[src/rtl/sum_tx_sequencer.sv]
// Frame sequencer: snapshots operands A and B on a send request and streams "A+B=SS[CR LF]"
// one byte at a time into a UART using a start/busy handshake, flagging missing acknowledges.
module sum_tx_sequencer #(
    parameter int unsigned CRLF_EN     = 1,
    parameter int unsigned ACK_TIMEOUT = 15
) (
    input  logic       clk,
    input  logic       reset_n,
    input  logic [3:0] operand_a,
    input  logic [3:0] operand_b,
    input  logic       send_req,
    input  logic       uart_busy,
    output logic [7:0] tx_data,
    output logic       tx_start,
    output logic       seq_busy,
    output logic       frame_done,
    output logic       ack_err
);

    typedef enum logic [2:0] {
        IDLE,
        START,
        WAIT_ACK,
        WAIT_DONE,
        DONE
    } state_t;

    localparam logic [2:0] LAST_IDX  = (CRLF_EN != 0) ? 3'd7 : 3'd5;
    // The counter is compared before incrementing, so the abort edge lands ACK_TIMEOUT
    // cycles after the tx_start edge.
    localparam logic [7:0] ACK_LIMIT = 8'(ACK_TIMEOUT - 1);

    state_t     state;
    logic       req_q;
    logic [3:0] a_q;
    logic [3:0] b_q;
    logic [4:0] sum_q;
    logic [2:0] idx_q;
    logic [7:0] ack_cnt_q;

    function automatic logic [7:0] hex_char(input logic [3:0] n);
        if (n < 4'd10) begin
            return 8'h30 + {4'h0, n};
        end
        return 8'h37 + {4'h0, n};
    endfunction

    function automatic logic [7:0] frame_byte(
        input logic [2:0] idx,
        input logic [3:0] a,
        input logic [3:0] b,
        input logic [4:0] sum
    );
        logic [7:0] byte_val;
        byte_val = 8'h00;
        case (idx)
            3'd0:    byte_val = hex_char(a);
            3'd1:    byte_val = 8'h2B;
            3'd2:    byte_val = hex_char(b);
            3'd3:    byte_val = 8'h3D;
            3'd4:    byte_val = hex_char({3'b000, sum[4]});
            3'd5:    byte_val = hex_char(sum[3:0]);
            3'd6:    byte_val = 8'h0D;
            default: byte_val = 8'h0A;
        endcase
        return byte_val;
    endfunction

    always_ff @(posedge clk or negedge reset_n) begin
        if (!reset_n) begin
            state      <= IDLE;
            req_q      <= 1'b1;
            a_q        <= 4'h0;
            b_q        <= 4'h0;
            sum_q      <= 5'h00;
            idx_q      <= 3'd0;
            ack_cnt_q  <= 8'h00;
            tx_data    <= 8'h00;
            tx_start   <= 1'b0;
            seq_busy   <= 1'b0;
            frame_done <= 1'b0;
            ack_err    <= 1'b0;
        end else begin
            req_q      <= send_req;
            tx_start   <= 1'b0;
            frame_done <= 1'b0;
            case (state)
                IDLE: begin
                    if (send_req && !req_q) begin
                        a_q      <= operand_a;
                        b_q      <= operand_b;
                        sum_q    <= {1'b0, operand_a} + {1'b0, operand_b};
                        ack_err  <= 1'b0;
                        idx_q    <= 3'd0;
                        seq_busy <= 1'b1;
                        state    <= START;
                    end
                end
                START: begin
                    if (!uart_busy) begin
                        tx_data   <= frame_byte(idx_q, a_q, b_q, sum_q);
                        tx_start  <= 1'b1;
                        ack_cnt_q <= 8'h00;
                        state     <= WAIT_ACK;
                    end
                end
                WAIT_ACK: begin
                    if (uart_busy) begin
                        state <= WAIT_DONE;
                    end else if (ack_cnt_q == ACK_LIMIT) begin
                        ack_err  <= 1'b1;
                        seq_busy <= 1'b0;
                        state    <= IDLE;
                    end else begin
                        ack_cnt_q <= ack_cnt_q + 8'd1;
                    end
                end
                WAIT_DONE: begin
                    if (!uart_busy) begin
                        if (idx_q == LAST_IDX) begin
                            frame_done <= 1'b1;
                            state      <= DONE;
                        end else begin
                            idx_q <= idx_q + 3'd1;
                            state <= START;
                        end
                    end
                end
                DONE: begin
                    seq_busy <= 1'b0;
                    state    <= IDLE;
                end
                default: begin
                    seq_busy <= 1'b0;
                    state    <= IDLE;
                end
            endcase
        end
    end

endmodule

[config.mk]
export PLATFORM = asap7
export DESIGN_NAME = sum_tx_sequencer
export DESIGN_NICKNAME = d
export VERILOG_FILES = /design/src/rtl/sum_tx_sequencer.sv
export SDC_FILE = /design/constraint.sdc
export NUM_CORES = 1
export LEC_CHECK = 0
export BUFFER_PORTS_ARGS = -buffer_cell BUFx2_ASAP7_75t_R
export CAP_MARGIN = 20
export CORE_MARGIN = 2.5
export CORE_UTILIZATION = 44
export CORNER = TC
export DETAILED_ROUTE_END_ITERATION = 10
export PLACE_DENSITY_LB_ADDON = 0.05
export RECOVER_POWER = 50
export SLEW_MARGIN = 40
export SYNTH_ARGS = -nofsm -noshare
export SYNTH_HDL_FRONTEND = slang
export SYNTH_SLANG_ARGS = --single-unit
[constraint.sdc]
# times in ps, capacitances in fF
create_clock -name clk -period 310 [get_ports clk]
set_clock_uncertainty 10 [all_clocks]
set_input_delay 31 -clock clk [delete_from_list [all_inputs] [get_ports clk]]
set_output_delay 31 -clock clk [all_outputs]
set_load 2 [all_outputs]
---- Word-level counts from Yosys, hierarchy flattened ----
Index checks and enable logic that the tools add are counted.
operators by class
  multiplexer cells ....................... 47
  shift-type cells ........................ 0
  add/subtract/negate cells ............... 10
  equal/unequal tests ..................... 19
  reductions and logical operators ........ 15
  $mul .................................... 0
  $lt $le $gt $ge ......................... 3
  bitwise gates (word level) .............. 2
  divide/modulo/power cells ............... 0
operator list
  operator                                                          count
  8-bit two-way mux                                                 9
  8-bit case mux with 7 select lines                                1
  6-bit by 4-bit adder with 7-bit output (first input constant)     6
  3-bit two-way mux                                                 9
  1-bit two-way mux                                                 23
  4-bit AND reduction                                               5
  8-bit case mux with 2 select lines                                1
  2-bit inequality test (second input constant)                     7
  3-bit by 2-bit == test with 1-bit output (second input constant)  4
  3-bit == test (second input constant)                             4
  4-bit less-than comparator (second input constant)                3
  3-bit case mux with 4 select lines                                1
  8-bit by 1-bit adder with 8-bit output (second input constant)    1
  8-bit by 4-bit == test with 1-bit output (second input constant)  1
  6-bit by 1-bit adder with 7-bit output (first input constant)     1
  3-bit by 1-bit == test with 1-bit output (second input constant)  2
  3-bit zero test                                                   2
  3-bit case mux with 2 select lines                                1
  2-bit nonzero test                                                3
  4-bit by 4-bit adder with 5-bit output                            1
  2-bit AND reduction                                               2
  3-bit by 1-bit adder with 3-bit output (second input constant)    1
  3-bit inequality test (second input constant)                     1
  1-bit case mux with 3 select lines                                1
  other kinds (5)                                                   6
storage, ports and cells
  register bits ........................... 40
  memories ................................ 0
  bits in read-only memories .............. 0
  bits in writable memories ............... 0
  latch bits .............................. 0
  logic and storage cells ................. 108
  output and inout port bits .............. 12

---- Longest topological paths before layout ----
Gate-level depths: netlist of run 1.
  depth after elaboration ................. 7
  gate-level depth with buffers ........... 8
  gate-level depth less buffers ........... 8

---- Worst setup path after synthesis of run 1 ----
OpenSTA, ideal clock, no wires.
  kind .................................... reg-to-reg
  from .................................... register ack_cnt_q[1]
  to ...................................... register ack_cnt_q[7]
  arrival time ............................ 251.5 ps
  stages on the path, launching flop included .. 6
  setup slack ............................. 29.7 ps
  path through ............................ DFFASRHQNx1 > OR4x1 > OR2x2 > OR5x1 > XOR2x2 > AND2x2
between the ends
  cells in the longest elaborated chain, start to end .. 4
  elaborated cells on any way between the ends .. 7
ends and longest elaborated chain
  item                                    RTL line  text
  start, declared                         39        logic [7:0] ack_cnt_q;
  start signal, assigned                  115       ack_cnt_q <= ack_cnt_q + 8'd1;
  8-bit by 1-bit adder with 8-bit output  115
  8-bit two-way mux                       110       end else if (ack_cnt_q == ACK_LIMIT) begin
  8-bit two-way mux                       108       if (uart_busy) begin
  8-bit case mux with 2 select lines      87        case (state)
Parallel ways exist; a longest one is shown, timed or not. The select of a mux whose other input is x is not followed.
A chain may end at the register's enable or synchronous reset.

---- Final worst setup path of run 1 ----
Same ends and word-level chain as after synthesis.

==> impl_results.md, run 1 <==
- Outcome: complete, no violations
- Area grow syn2layout: 20.8%
- CTS root buf: BUFx2
- Register area: 14.8 µm²
- Max-slew headroom: 0.672
- Core Util, Final: 0.555
- Power per cell area: between 15,000 and 20,000 mW/mm²
- Post-DP HPWL: about 510 µm
- N_diodes: 0
- Reg2reg start: ack_cnt_q[1]$_DFFE_PN0P_
- Hold Path Depth: 3
- Final nets: about 340
- Mapped Cells: 243
- Hold buffers post-CTS: 14
- RSZ-0062 raised after global routing: false
- Worst min-delay path startpoint: operand_a[3]
- Dpl cells: about 360
- Setup crit start: ack_cnt_q[1]$_DFFE_PN0P_
- Clock Path Buffers: 2
- Vias/cell: ~6.3
- Placer Congestion: around 0.55
- Crit start category: register
- DR WL/cell: between 1.5 and 2 µm
- Cell count of the worst reg-to-reg path: 5
- Netlist cell types: 36
- DRC Markers: 0
- Synth top cells by count: DFFASRHQNx1, INVx1, AO21x1
- LEAKAGE: between 20 and 30 nW
- Largest net degree at the start of global routing: 24
- Worst Path Arrival: approximately 320 ps
- Core Rows: 31
- Post-Layout Inst Area: between 40 and 50 µm²
- Footprint of the multi-input gates: roughly 16 µm²
- Worst min path class: in -> reg
- Wire length on M4: between 40 and 50 µm
- Final hold vios: 0
- Area after DPL: approximately 38 µm²
- Share of cells above drive strength 1: 0.298
- Crit path max fanout: 4
- Post-CTS Setup Repair Bufs: 0
- Post-synth top flop: DFFASRHQNx1
- Sequential share of the synthesized area: 0.445
- Area of the core: approximately 72 µm²
- Yosys reg bits: 39
- Slew of the pin with the lowest slew margin: ~100 ps
- Max-slew violations: 0
- First-pass GRT wire length: about 1100 µm
- TritonCTS clock tree: done
- Routed vias: around 2,400
- ANT nets after route: 0
- Asr flop ratio synth: 1.00
- Fin crit share: 0.936
- Die height: roughly 14 µm
- Avg Synthesized Cell Area: about 0.14 µm²
- Worst Path Class, Setup: reg -> reg
- Routed M2 length: slightly above 300 µm
- Grt ovf: 0
- Synth top area share: 0.445
- MaxCap Viol Count: 0
- Total Routed Length: approximately 670 µm
- Setup crit end kind: register
- YS warnings: 1
- Die area: 187 µm²
- Mapped Area: 33.2 µm²
- First DRT Iteration DRCs: 39
- Non-Filler Instances: about 390
- Post-cts resize count: 0
- I/O Buffers: 22
- Most common cell in the netlist: DFFASRHQNx1
- Initial Util: 0.459
- Critical Path RT: between 300 and 400 ps
- CTS H-tree lvls: 2
- CTS clk-pin slew, worst paths: between 30 and 40 ps
- Maximum clock rate: between 3000 and 4000 MHz
- Num CTS Buffers: 5
- Synth area leaders: DFFASRHQNx1, AO21x1, AND3x1, INVx1, NAND2x1
- Die Wd: 13.7 µm
- Final setup vio count: 0
- M3 WL: 311 µm
- Ports: 24
- Clk sinks: 39
- Layout filler cell count: between 400 and 500
- Clock period minus worst slack: between 200 and 300 ps
- Cell taking the most area after synthesis: DFFASRHQNx1
- Vias in the first global route: 2,185
- All-Layer GR Usage: 0.0432
- Pre-Repair DR Iteration Count: 3
- Later-pin clock latency in the skew report: 54 ps
- Maximum VDD drop: between 0.003 and 0.004 V
- Post-route setup TNS: 0 ps
## final cells by class
| class | count | share of cell area |
|---|---|---|
| flip-flops and latches | 39 | 0.368 |
| multi-input cells | 151 | 0.390 |
| repair buffers | 47 | 0.0883 |
| clock buffers | 8 | 0.0196 |
| inverters | 40 | 0.0454 |
| tie cells | 40 | 0.0436 |
| well taps | 62 | 0.0451 |
## power by group
group	internal (mW)	switching (mW)	leakage, nW
registers	0.204	0.0613	6.53
logic	0.165	0.176	19.2
clock network	0.0410	0.0476	0.887
## flip-flops by register name, summed over array words and instances, names as in the netlist
name and cells:
tx_data 7, a_q 4, tx_start 1, state 3, seq_busy 1, ack_cnt_q 8, b_q 4, ack_err 1
sum_q 5, idx_q 3, frame_done 1, req_q 1
## metrics by stage
stage	total power, mW	hold slack, ps	worst slack [ps]
global route	0.724	1.64	12.6
floorplan	0.551	-5.67	29.7
finish	0.694	5.57	19.9
CTS	0.697	0.888	19.4
global placement	0.608	30.2	25.1
detailed placement	0.608	30.2	22.8
## final timing paths
path	to	slack (ps)
hold / removal	a_q[3]$_DFFE_PN0P_	6
hold reg to reg	tx_data[0]$_DFFE_PN0P_	46
setup reg to reg	ack_cnt_q[7]$_DFFE_PN0P_	20
setup / recovery	ack_cnt_q[7]$_DFFE_PN0P_	20
min in group asynchronous	req_q$_DFF_PN1_	16
max in group asynchronous	sum_q[2]$_DFFE_PN0P_	214
## kinds of logic (layout without fill, tap and decap cells)
kind of cell / Yosys count / after routing / share of synthesized area
buffers and inverters: 51 / 95 / 0.0817
flip-flops: 39 / 39 / 0.445
adder cells (fa/ha/maj): 3 / 3 / 0.0184
other: 2 / 40 / 0.00263
XOR/XNOR: 5 / 5 / 0.0241
AO/OA/AOI/OAI: 63 / 63 / 0.206
AND/OR/NAND/NOR: 80 / 80 / 0.222
## placed cells by master, fill, tap and decap left out, types with 2 or more instances in the layout
cell | Yosys | layout
OR2x2 | 5 | 5
BUFx2 | 9 | 45
DFFASRHQNx1 | 39 | 39
INVx1 | 38 | 38
BUFx8 | 0 | 2
XOR2x2 | 3 | 3
OR5x1 | 3 | 3
AO21x1 | 23 | 23
BUFx3 | 1 | 8
OR3x1 | 8 | 8
AO221x1 | 3 | 3
TIEHIx1 | 1 | 39
OA21x2 | 8 | 8
NAND2x1 | 13 | 13
AND3x1 | 19 | 19
OA211x2 | 9 | 9
XNOR2x2 | 2 | 2
AND4x1 | 3 | 3
AO32x1 | 4 | 4
AOI22x1 | 3 | 3
FAx1 | 3 | 3
NOR2x1 | 11 | 11
OR4x1 | 5 | 5
AOI21x1 | 9 | 9
AND2x2 | 9 | 9
## metal layers
layer	part of all wire	track usage
M2	0.45	0.100
M3	0.46	0.0821
M4	0.070	0.0186
M5	0.015	0.00903
M6	0	0
M7	0	0
## critical path, cell delays in order (launching register included)
cell         delay, ps
DFFASRHQNx1         78
OR4x1               55
OR2x2               32
OR5x1               50
XOR2x2              35
AND2x2              19
Power figures use the tool's default switching activity.
==> run 2: changes to the inputs <==
CORE_UTILIZATION = 25   (was 44)
==> impl_results.md, run 2 (synthesis results as in run 1) <==
- Max FFs per register: 8 (unchanged)
- Pre-Repair DR Iteration Count: 3 (unchanged)
- Max-slew headroom: 0.716 (+0.0433)
- Clk sinks: 39 (unchanged)
- Reg2reg start: ack_cnt_q[1]$_DFFE_PN0P_
- Area grow syn2layout: 23.2%
- Biggest register: ack_cnt_q
- Later-pin clock latency in the skew report: 57 ps (+3 ps)
- Fin crit share: 0.911 (-0.0249)
- Outcome: complete, no violations
- Internal power: 0.426 mW (+4.0%)
- Clock power frac: 0.144 (+0.016)
- Net Sw Frac: 0.404 (-0.00587)
- Share of cells above drive strength 1: 0.298 (unchanged)
- Routed vias: 2,442 (+0.12%)
- Total Routed Length: 776 µm (+15%)
- CTS clk-pin slew, worst paths: 23 ps (-12 ps)
- CP Capture Point: ack_cnt_q[7]$_DFFE_PN0P_
- CTS H-tree lvls: 2 (unchanged)
- Maximum VDD drop: 0.00270 V (-30%)
- Die area: 273 µm² (+46%)
- First DRT Iteration DRCs: 55 (+41%)
- Worst min path class: in -> async
- FF-to-FF setup slack: 28 ps (+8 ps)
- Slew of the pin with the lowest slew margin: 91.0 ps (-13.9 ps)
- Grt ovf: 0 (unchanged)
- N_diodes: 0 (unchanged)
- Layout filler cell count: 660 (+54%)
- Area of the core: 127 µm² (+75%)
- Num CTS Buffers: 5 (unchanged)
- DR WL/cell: 1.91 µm (+9.6%)
- Crit start category: register
- All-Layer GR Usage: 0.0361 (-0.00718)
- Largest net degree at the start of global routing: 20 (-17%)
- Core Rows: 41 (+32%)
- Die height: 16.5 µm (+21%)
- Final hold vios: 0 (unchanged)
- Ports: 24 (unchanged)
- Clock period minus worst slack: 282 ps (-7.72 ps)
- Power per cell area: 17,500 mW/mm² (+1.0%)
- Area after DPL: 39.1 µm² (+2.4%)
- Crit path max fanout: 4 (unchanged)
- Maximum clock rate: 3540 MHz (+2.7%)
- Sw Pwr: 0.289 mW (+1.5%)
- Setup crit start: ack_cnt_q[1]$_DFFE_PN0P_
- Commonest non-fill, non-tap cells in the layout: DFFASRHQNx1, TIEHIx1, INVx1
- Initial Util: 0.262 (-0.197)
- Reg power frac: 0.374 (-0.008)
- Die Wd: 16.5 µm (+21%)
- Final setup vio count: 0 (unchanged)
- Vias/cell: 6.00 (-4.8%)
- Biggest regs: ack_cnt_q: 8 flops, tx_data: 7 flops, sum_q: 5 flops
- Combinational share of power: 0.482 (-0.008)
- Final nets: 339 (unchanged)
- Critical Path RT: 342 ps (about the same)
- I/O Buffers: 22 (unchanged)
- Setup crit end kind: register
- Clock Path Buffers: 2 (unchanged)
- DRC Markers: 0 (unchanged)
- Max-slew violations: 0 (unchanged)
- Worst Path Arrival: 314 ps (-8 ps)
- Post-CTS Setup Repair Bufs: 0 (unchanged)
- RSZ-0062 raised after global routing: false
- Post-DP HPWL: 598 µm (+17%)
- MaxCap Viol Count: 0 (unchanged)
- LEAKAGE: 27.4 nW (+2.7%)
- Worst Path Class, Setup: reg -> reg
- CTS root buf: BUFx4
- Cell count of the worst reg-to-reg path: 5 (unchanged)
- TritonCTS clock tree: done
- Post-Layout Inst Area: 40.9 µm² (+2.0%)
- First-pass GRT wire length: 1230 µm (+13%)
- Vias in the first global route: 2,230 (+2.1%)
- ANT nets after route: 0 (unchanged)
- Reg2reg end: ack_cnt_q[7]$_DFFE_PN0P_
- Placer Congestion: 0.549 (-0.71%)
- Post-route setup TNS: 0 ps (unchanged)
## run 2: changes by cell type in the layout (fill, tap and decap cells not counted)
cell   delta
BUFx3     +4
BUFx4     +5
BUFx2     -9
## run 2: worst max-delay path, stage by stage (launching register included)
cell and delay, ps:
DFFASRHQNx1 76, OR4x1 48, OR2x2 29, OR5x1 50, XOR2x2 36, AND2x2 19
## run 2: worst min path at each step
stage,start,endpoint,slack (ps),cells after the start
5_1_grt,operand_a[2],a_q[2]$_DFFE_PN0P_,0.3,3
6_report,reset_n,req_q$_DFF_PN1_,3,4
4_1_cts,operand_a[0],a_q[0]$_DFFE_PN0P_,0.7,3
2_1_floorplan,reset_n,req_q$_DFF_PN1_,-6,0
3_3_place_gp,send_req,req_q$_DFF_PN1_,30,1
3_5_place_dp,send_req,req_q$_DFF_PN1_,30,1
## run 2: layout make-up
| type | instances | area [µm²] | share of cell area |
|---|---|---|---|
| inverter | 40 | 1.82 | 0.0445 |
| tap | 82 | 2.39 | 0.0584 |
| multi-input combinational | 151 | 15.6 | 0.382 |
| sequential | 39 | 14.8 | 0.361 |
| timing repair buffer | 47 | 3.60 | 0.0880 |
| tie | 40 | 1.75 | 0.0428 |
| clock buffer | 8 | 0.933 | 0.0228 |
## run 2: power groups by stage
stage	Clock (mW)	Combinational (mW)	Sequential [mW]
floorplan	0	0.300	0.251
global placement	0	0.347	0.273
detailed placement	0	0.346	0.273
CTS	0.107	0.349	0.268
global route	0.112	0.367	0.274
finish	0.103	0.345	0.268
## run 2: stage by stage
step | setup WS [ps] | util | total power, mW | cells | hold slack [ps]
2_1_floorplan | 29.7 | - | 0.551 | 281 | -5.67
3_3_place_gp | 28.6 | 0.309 | 0.621 | 387 | 30.3
3_5_place_dp | 30.6 | 0.309 | 0.618 | 387 | 30.4
4_1_cts | 27.5 | 0.322 | 0.724 | 406 | 0.673
5_1_grt | 19.2 | 0.323 | 0.752 | 407 | 0.294
6_report | 27.6 | 0.323 | 0.715 | 407 | 3.05
## run 2: repair_timing
item / in CTS / in global routing
hold buffers: 11 / 1
hold endpoints to repair: 25 / 1
gates resized for setup: 0 / 0
## run 2: per-layer routing
layer	part of all wire	wire, µm	GRT usage	vias up
M7	0	0	0	-
M6	0	0	0	0
M5	0.018	14	0.00859	0
M4	0.085	66	0.0179	11
M3	0.42	328	0.0589	92
M2	0.47	367	0.0921	1392
M1	-	-	-	947
==> run 3: changes to the inputs <==
BUFFER_PORTS_ARGS = -buffer_cell BUFx3_ASAP7_75t_R   (was -buffer_cell BUFx2_ASAP7_75t_R)
SKIP_LAST_GASP = 1   (was not set)
==> impl_results.md, run 3 (synthesis results as in run 1) <==
- Outcome: complete, no violations
- Largest net degree at the start of global routing: 22 (+10%)
- ANT nets after route: 0 (unchanged)
- Total power: 0.698 mW (-2.3%)
- Power per cell area: 17,000 mW/mm² (-2.5%)
- Critical Path RT: 343 ps (about the same)
- Share of cells above drive strength 1: 0.301 (+0.00215)
- Vias/cell: 5.89 (-1.8%)
- Grt ovf: 0 (unchanged)
- Net Sw Frac: 0.414 (+0.0103)
- Pre-Repair DR Iteration Count: 2 (-1)
- Post-DP HPWL: 599 µm (+0.15%)
- I/O Buffers: 22 (unchanged)
- Worst Path Arrival: 310 ps (-4 ps)
- Total Routed Length: 787 µm (+1.4%)
- Internal power: 0.409 mW (-4.0%)
- Area of the core: 127 µm² (unchanged)
- Area grow syn2layout: 23.4%
- Die height: 16.5 µm (unchanged)
- Post-route setup TNS: 0 ps (unchanged)
- Max-slew headroom: 0.693 (-0.0224)
- Final nets: 342 (+0.88%)
- FF-to-FF setup slack: 32 ps (+5 ps)
- Ports: 24 (unchanged)
- LEAKAGE: 27.6 nW (+0.77%)
- MaxCap Viol Count: 0 (unchanged)
- Setup crit end kind: register
- Sw Pwr: 0.289 mW (+0.18%)
- Commonest non-fill, non-tap cells in the layout: DFFASRHQNx1, TIEHIx1, INVx1
- Post-cts resize count: 0 (unchanged)
- Core Rows: 41 (unchanged)
- Maximum VDD drop: 0.00308 V (+14%)
- Reg2reg end: ack_cnt_q[7]$_DFFE_PN0P_
- Biggest regs: ack_cnt_q: 8 flops, tx_data: 7 flops, sum_q: 5 flops
- Crit path max fanout: 4 (unchanged)
- Combinational share of power: 0.500 (+0.018)
- Vias in the first global route: 2,176 (-2.4%)
- Max FFs per register: 8 (unchanged)
- Later-pin clock latency in the skew report: 57 ps (about the same)
- Die area: 273 µm² (unchanged)
- Reg2reg start: ack_cnt_q[1]$_DFFE_PN0P_
- CTS clk-pin slew, worst paths: 22 ps (about the same)
- Final hold vios: 0 (unchanged)
- RSZ-0062 raised after global routing: false
- Hold Path Depth: 4
- Final setup vio count: 0 (unchanged)
- Num CTS Buffers: 5 (unchanged)
- Fin crit share: 0.896 (-0.0146)
- Layout filler cell count: 656 (-0.61%)
- Biggest register: ack_cnt_q
- Clock Path Buffers: 2 (unchanged)
- Clk sinks: 39 (unchanged)
- CTS H-tree lvls: 2 (unchanged)
- Crit start category: register
- Initial Util: 0.262 (unchanged)
- Routed vias: 2,403 (-1.6%)
- N_diodes: 0 (unchanged)
- Clock period minus worst slack: 278 ps (-4.52 ps)
- DR WL/cell: 1.93 µm (+1.2%)
- Maximum clock rate: 3600 MHz (+1.6%)
- Setup crit start: ack_cnt_q[1]$_DFFE_PN0P_
- Placer Congestion: 0.534 (-2.6%)
- Register area: 14.8 µm² (unchanged)
- CTS root buf: BUFx4
- Cell count of the worst reg-to-reg path: 5 (unchanged)
- Worst min path class: in -> reg
- Reg power frac: 0.385 (+0.011)
- First-pass GRT wire length: 1230 µm (about the same)
- Worst Path Class, Setup: reg -> reg
- Max-slew violations: 0 (unchanged)
- All-Layer GR Usage: 0.0368 (+0.000734)
- Clock power frac: 0.115 (-0.029)
- DRC Markers: 0 (unchanged)
- TritonCTS clock tree: done
- Worst min-delay path startpoint: operand_b[0]
- WHS Endpoint: b_q[0]$_DFFE_PN0P_
- Footprint of the multi-input gates: 15.6 µm² (unchanged)
- First DRT Iteration DRCs: 78 (+42%)
- Die Wd: 16.5 µm (unchanged)
- Slew of the pin with the lowest slew margin: 98.2 ps (+7.17 ps)
-- run 3: changes by cell type in the layout (fill, tap and decap cells not counted), sizes merged --
cell / previous run / this run
BUF: 55 / 56
-- run 3: timing repair --
| action | CTS | global route |
|---|---|---|
| hold buffers | 14 | 2 |
| setup buffers | 0 | 0 |
| endpoints found under the hold margin | 26 | 2 |
-- run 3: routing by layer --
layer  track usage  vias to the layer above  wire length (µm)
M7               0                        -                 0
M6               0                        0                 0
M5         0.00964                        0                16
M4          0.0206                       14                64
M3          0.0586                       95               316
M2          0.0929                     1343               390
M1               -                      951                 -
-- run 3: worst max-delay path by stage --
stage / to / slack [ps] / cells past startpoint
after global routing: ack_cnt_q[4]$_DFFE_PN0P_ / 25 / 5
after detailed placement: ack_cnt_q[7]$_DFFE_PN0P_ / 35 / 5
after floorplan: ack_cnt_q[7]$_DFFE_PN0P_ / 30 / 5
after global placement: ack_cnt_q[7]$_DFFE_PN0P_ / 36 / 5
after CTS: ack_cnt_q[7]$_DFFE_PN0P_ / 33 / 5
final: ack_cnt_q[7]$_DFFE_PN0P_ / 32 / 5
-- run 3: worst max-delay path: stages (launching register included) --
cell and delay, ps:
DFFASRHQNx1 75, OR4x1 47, OR2x2 28, OR5x1 49, XOR2x2 35, AND2x2 19
-- run 3: power groups by stage --
stage	Sequential, mW	Clock, mW	Combinational [mW]
floorplan	0.251	0	0.300
global placement	0.274	0	0.353
detailed placement	0.274	0	0.351
CTS	0.269	0.0840	0.355
global route	0.274	0.0894	0.372
finish	0.269	0.0803	0.349
-- run 3: metrics by stage --
step           cell area, µm²  utilization  std cells  hold slack (ps)  setup slack [ps]
3_3_place_gp             39.4        0.311        386             28.2              35.8
4_1_cts                  41.0        0.323        406            0.447              32.9
5_1_grt                  41.0        0.324        408             9.07              25.1
2_1_floorplan            34.9            -        281            -5.67              29.7
6_report                 41.0        0.324        408             13.4              32.1
3_5_place_dp             39.4        0.311        386             27.8              35.1
-- run 3: final cells by class --
type	instances	area share
Multi-Input combinational cell	151	0.381
Inverter	40	0.0445
Timing Repair Buffer	50	0.0985
Tap cell	82	0.0583
Tie cell	40	0.0427
Clock buffer	6	0.0142
Sequential cell	39	0.361
